===== src/rtl/pmp_dispatcher.sv =====
// pmp_dispatcher: host-side feeder for the pattern-matching modules (PMM).
// Each module has its own request FIFO and a 3-state handshake FSM that
// drives the PMM data/control/valid inputs with a 4-phase valid/ready
// exchange. PMM accept pulses are collected into sticky match flags.
//
//   state     | meaning
//   ----------+--------------------------------------------------------
//   S_IDLE    | nothing presented; load the FIFO head when one exists
//   S_DRIVE   | DATA_VALID high, waiting for READY_STATUS or timeout
//   S_RELEASE | DATA_VALID low, waiting for the PMM to drop READY_STATUS
module pmp_dispatcher #(
    parameter int NO_MODULES     = 4,
    parameter int DATA_W         = 64,
    parameter int CTRL_W         = 16,
    parameter int FIFO_DEPTH     = 4,
    parameter int TIMEOUT_CYCLES = 255
) (
    input  logic                         clk,
    input  logic                         rst_n,
    input  logic                         IN_VALID,
    output logic                         IN_READY,
    input  logic [1:0]                   IN_MODULE,
    input  logic [DATA_W-1:0]            IN_DATA,
    input  logic [CTRL_W-1:0]            IN_CONTROL,
    output logic [NO_MODULES*DATA_W-1:0] PMM_DATA,
    output logic [NO_MODULES*CTRL_W-1:0] PMM_CONTROL,
    output logic [NO_MODULES-1:0]        PMM_DATA_VALID,
    input  logic [NO_MODULES-1:0]        PMM_READY_STATUS,
    input  logic [NO_MODULES-1:0]        PMM_ACCEPTED_STATUS,
    input  logic [NO_MODULES-1:0]        MATCH_CLEAR,
    output logic [NO_MODULES-1:0]        MATCH_STATUS,
    output logic [NO_MODULES-1:0]        TIMEOUT_ERR,
    output logic [NO_MODULES-1:0]        BUSY
);

    localparam int PTR_W   = $clog2(FIFO_DEPTH);
    localparam int CNT_W   = PTR_W + 1;
    localparam int TMR_RAW = $clog2(TIMEOUT_CYCLES + 1);
    localparam int TMR_W   = (TMR_RAW > 8) ? TMR_RAW : 8;
    localparam int ENT_W   = DATA_W + CTRL_W;

    typedef enum logic [1:0] {
        S_IDLE    = 2'd0,
        S_DRIVE   = 2'd1,
        S_RELEASE = 2'd2
    } state_t;

    logic [NO_MODULES-1:0] full;

    // Ready reflects the start-of-cycle occupancy only, so a pop never frees
    // a slot for a push in the same cycle.
    assign IN_READY = ~full[IN_MODULE];

    for (genvar i = 0; i < NO_MODULES; i++) begin : g_mod
        logic [ENT_W-1:0]  mem [FIFO_DEPTH];
        logic [PTR_W-1:0]  wr_ptr;
        logic [PTR_W-1:0]  rd_ptr;
        logic [CNT_W-1:0]  count;
        state_t            state;
        logic [TMR_W-1:0]  timer;
        logic [DATA_W-1:0] data_q;
        logic [CTRL_W-1:0] ctrl_q;
        logic              valid_q;
        logic              terr_q;
        logic              push;
        logic              pop;
        logic              expired;

        assign push    = IN_VALID && IN_READY && (IN_MODULE == 2'(i));
        assign expired = (timer >= TMR_W'(TIMEOUT_CYCLES));
        assign pop     = (state == S_DRIVE) && (PMM_READY_STATUS[i] || expired);
        assign full[i] = (count == CNT_W'(FIFO_DEPTH));

        // Request storage; contents are don't-care while the entry is empty.
        always_ff @(posedge clk) begin
            if (push) mem[wr_ptr] <= {IN_DATA, IN_CONTROL};
        end

        // FIFO pointers and occupancy count.
        always_ff @(posedge clk or negedge rst_n) begin
            if (!rst_n) begin
                wr_ptr <= '0;
                rd_ptr <= '0;
                count  <= '0;
            end else begin
                if (push) wr_ptr <= wr_ptr + 1'b1;
                if (pop)  rd_ptr <= rd_ptr + 1'b1;
                case ({push, pop})
                    2'b10:   count <= count + 1'b1;
                    2'b01:   count <= count - 1'b1;
                    default: count <= count;
                endcase
            end
        end

        // Handshake FSM with registered PMM outputs and timeout timer.
        always_ff @(posedge clk or negedge rst_n) begin
            if (!rst_n) begin
                state   <= S_IDLE;
                timer   <= '0;
                data_q  <= '0;
                ctrl_q  <= '0;
                valid_q <= 1'b0;
                terr_q  <= 1'b0;
            end else begin
                case (state)
                    S_IDLE: begin
                        if (count != '0) begin
                            data_q  <= mem[rd_ptr][ENT_W-1:CTRL_W];
                            ctrl_q  <= mem[rd_ptr][CTRL_W-1:0];
                            valid_q <= 1'b1;
                            timer   <= '0;
                            state   <= S_DRIVE;
                        end
                    end
                    S_DRIVE: begin
                        if (PMM_READY_STATUS[i]) begin
                            valid_q <= 1'b0;
                            state   <= S_RELEASE;
                        end else if (expired) begin
                            terr_q  <= 1'b1;
                            valid_q <= 1'b0;
                            state   <= S_RELEASE;
                        end else begin
                            timer <= timer + 1'b1;
                        end
                    end
                    S_RELEASE: begin
                        if (!PMM_READY_STATUS[i]) state <= S_IDLE;
                    end
                    default: begin
                        valid_q <= 1'b0;
                        state   <= S_IDLE;
                    end
                endcase
            end
        end

        assign PMM_DATA[i*DATA_W +: DATA_W]    = data_q;
        assign PMM_CONTROL[i*CTRL_W +: CTRL_W] = ctrl_q;
        assign PMM_DATA_VALID[i]               = valid_q;
        assign TIMEOUT_ERR[i]                  = terr_q;
        assign BUSY[i]                         = (count != '0) || (state != S_IDLE);
    end

    // Sticky match flags; a new accept pulse outranks a clear.
    always_ff @(posedge clk or negedge rst_n) begin
        if (!rst_n) MATCH_STATUS <= '0;
        else        MATCH_STATUS <= (MATCH_STATUS & ~MATCH_CLEAR) | PMM_ACCEPTED_STATUS;
    end

endmodule


===== config.mk =====
export PLATFORM = asap7
export DESIGN_NAME = pmp_dispatcher
export DESIGN_NICKNAME = d
export VERILOG_FILES = /design/src/rtl/pmp_dispatcher.sv
export SDC_FILE = /design/constraint.sdc
export NUM_CORES = 2
export LEC_CHECK = 0
export BUFFER_PORTS_ARGS = -buffer_cell BUFx2_ASAP7_75t_R
export CAP_MARGIN = 20
export CORE_MARGIN = 1
export CORE_UTILIZATION = 66
export CORNER = BC
export DETAILED_ROUTE_END_ITERATION = 10
export HOLD_SLACK_MARGIN = 6.0
export PLACE_DENSITY_LB_ADDON = 0.25
export SYNTH_ARGS = -nofsm -noshare
export SYNTH_HDL_FRONTEND = slang
export SYNTH_SLANG_ARGS = --single-unit

===== constraint.sdc =====
# times in ps, capacitances in fF
create_clock -name clk -period 428 [get_ports clk]
set_clock_uncertainty 10 [all_clocks]
set_input_delay 64.2 -clock clk [delete_from_list [all_inputs] [get_ports clk]]
set_output_delay 64.2 -clock clk [all_outputs]
set_load 2 [all_outputs]

==> metrics.yaml <==
drt-vias-per-instance: 7.77
yosysSeqAreaShare_pct: 48.7
layout_commonest_cell: "DFFHQNx1"
drtAntennaViolNets: 0
drt_iter0_markers: 1845
grt_usage_pct: 14.7
coreArea_sq_um: 1620
fin_crit_sh_pct: 106
leakagePower_nw: 658
violations: "slew limit, setup timing"
synth_cell_types: 44
dr.pass1.iters: 4
synth_area_sq_um: 1080
worstPathMaxFanout: 124
layout_common_cells: "1,280 x DFFHQNx1, 1,221 x AO21x1, 1,020 x INVx1"
vias: 71000
grt_overflow: 0
startpoint: "g_mod[2].rd_ptr[1]"
die_w_microns: 42.4
cts_htree_levels: 3
path_class: "flip-flop to flip-flop"
postLayoutCoreUtil_pct: 71.0
min_from: "IN_DATA[36]"
initial_utilization_pct: 66.4
yosysWarningCount: 1
p_clk_share_pct: 13.7
outcome: "complete, but fails checks"
dieArea_sq_um: 1800
drt-wirelength-per-cell_microns: 2.47
setup_slack_ps: -25.5
ys_ff_latch: 1680
powerDensity_nw_per_um2: 27800
ir_drop_uv: 10100
critPathLaunchType: "flip-flop"
row_count: 149
cts_resized: 0
crit_required_ps: 483
wl_m3_microns: 11800
reg2reg_from: "g_mod[2].rd_ptr[1]"
cts_max_path_buffers: 3
relSlewSlack_pct: -14.5
grt_pass1_vias: 63500
seq_power_share_pct: 42.9
worstPathBufferInverterCount: 3
hold_depth: 3
crit_slowest_cell: "DFFASRHQNx1"
hold_path.class: "input port to flip-flop"
fillers: 8051
p_comb_share_pct: 43.4
grt_max_degree: 240
worstMarginPinSlew_ps: 366
cts_tree: "done"
clkTransAtPathRegs_ps: 18
gp_congestion: 0.579
crit_chain: "BUFx24 > BUFx16f > NAND2x1 > OA211x2 > INVx1 > OA211x2 > AOI21x1"
p_switching_mw: 10.8
crit_arrival_ps: 508
route.m4.wl_microns: 2400
drive_gt1_share_pct: 26.1
cap_violations: 0
root_buffer: "BUFx8"
whs_ps: 14.0
cts_setup_buffers: 0
holdPathEnd: "g_mod[2].mem[3][52]"
setup_violations: 21
hpwl_microns: 15100
final_max_slew_viol_count: 107
io_buffer_count: 433
max_freq_ghz: 2.21
clock_latency_ps: 86
cpMostUsedCell: "OA211x2"
cts_made_buffers: 83
reg2regPathDepth: 7
period_needed_ps: 453
timing.rr.end: "g_mod[2].data_q[9]"
syn_inst: 8129
hold_viol_final: 0
rsz0062_at_grt: "false"
cts.sinks: 1680
postCtsHoldBufs: 130
pin_count: 434
p_int_mw: 21.2
path_delay_family: "buffers and inverters"
wl_m2_microns: 7930
crit_path_end_kind: "flip-flop"
routed_wl_microns: 22600
grt_pass1_wl_microns: 34300
areaGrowthSynthToFinish_pct: 6.83
max_stage_delay_ps: 61
die_height_microns: 42.4
remaining_drc_errors: 0
syn_avg_cell_area_sq_um: 0.133
nets: 8788
switching_share_pct: 33.8
reg2reg_slack_ps: -25
antenna_cells: 0
==> how the worst max path moves through the flow <==
stage / to / slack (ps) / cells after the start
final: g_mod[2].data_q[9] / -25 / 7
after global routing: g_mod[2].data_q[25] / 52 / 7
after floorplan: g_mod[0].mem[3][70] / 185 / 9
after detailed placement: g_mod[0].mem[3][39] / 111 / 7
after global placement: g_mod[0].mem[3][30] / 114 / 7
after CTS: IN_READY / 92 / 5
==> logic make-up (layout without fill, tap and decap cells) <==
group	count (synthesis)	after routing	share of synthesized area, %
buffers and inverters	1689	1921	9.06
XOR/XNOR	35	35	0.521
AO/OA/AOI/OAI	2563	2563	24.0
flip-flops	1680	1680	48.7
AND/OR/NAND/NOR	2161	2161	17.7
other	1	400	0.00406
==> power groups by stage <==
| stage | clock network, mW | registers (mW) | logic (mW) |
|---|---|---|---|
| finish | 4.37 | 13.7 | 13.9 |
| global route | 4.53 | 13.9 | 14.5 |
| CTS | 4.37 | 13.7 | 13.8 |
| detailed placement | 0 | 13.9 | 13.7 |
| global placement | 0 | 13.9 | 13.5 |
| floorplan | 0 | 13.5 | 12.1 |
==> cells in the mapped netlist, drive strengths merged <==
master     number  share of area, %
AND3           29              0.24
AO31            2             0.043
AND4            7             0.066
NAND2         742               6.0
OA31            1             0.020
AO221           1             0.014
OAI22           4             0.054
AOI221          1             0.019
AND2          260               2.1
OR4             7             0.066
NAND3           8              0.13
OA21          408               3.9
AOI22           1             0.014
TIEHI           1            0.0041
XOR2            8              0.12
OA211         645               7.0
DFFASRHQN     400                14
NOR3            3             0.045
OR3           108              0.88
AO21         1222               9.9
AO211           2             0.043
AOI211          2             0.032
OAI21          16              0.17
AO22            5             0.061
AOI21         249               2.7
INV          1024               4.2
OA33            1             0.014
XNOR2          27              0.40
OR5             4             0.043
NOR2          977               7.9
AND5            5              0.12
BUF           665               4.9
AO32            3             0.032
OR2            11             0.089
DFFHQN       1280                35
==> metal layers <==
metal  vias up  share of wire, %  track usage, %
M6           0             0.035               0
M3        4197                52            32.3
M1       26900                 -               -
M2       39400                35            34.5
M5           6               1.9            2.02
M7           -                 0               0
M4         438                11            2.54
==> registers in the layout (all words and copies together) (netlist names) <==
register	cells
g_mod.data_q	256
g_mod.terr_q	4
g_mod.rd_ptr	8
g_mod.wr_ptr	8
g_mod.count	12
g_mod.ctrl_q	64
g_mod.mem	1280
g_mod.timer	32
g_mod.valid_q	4
MATCH_STATUS	4
g_mod.state	8
==> per-stage QoR <==
stage               power, mW  TNS (ps)  std cells  setup WS (ps)  area, sq um
floorplan                25.7         0       8528            185         1100
global placement         27.3         0       8845            114         1100
detailed placement       27.6         0       8846            111         1100
CTS                      31.8         0       9130           92.1         1150
global route             32.9         0       9133           52.2         1150
finish                   32.0      -412       9133          -25.5         1150
==> worst register-to-register path, delay by kind of cell, from the launching register on <==
kind	cells	stage delay, ps
and+or+nand+nor	1	161
buffers and inverters	3	138
AOI/OAI and AO/OA	3	63
DFF	1	61
==> layout make-up <==
class	count	area (sq um)	area share, %
inverters	1024	44.9	3.90
flip-flops and latches	1680	525	45.6
repair buffers	743	60.6	5.26
clock inverters	26	2.17	0.189
clock buffers	128	34.3	2.98
multi-input cells	4759	456	39.6
tie cells	400	17.5	1.52
well taps	373	10.9	0.945
Note: power is estimated with default switching activity, not from simulation.
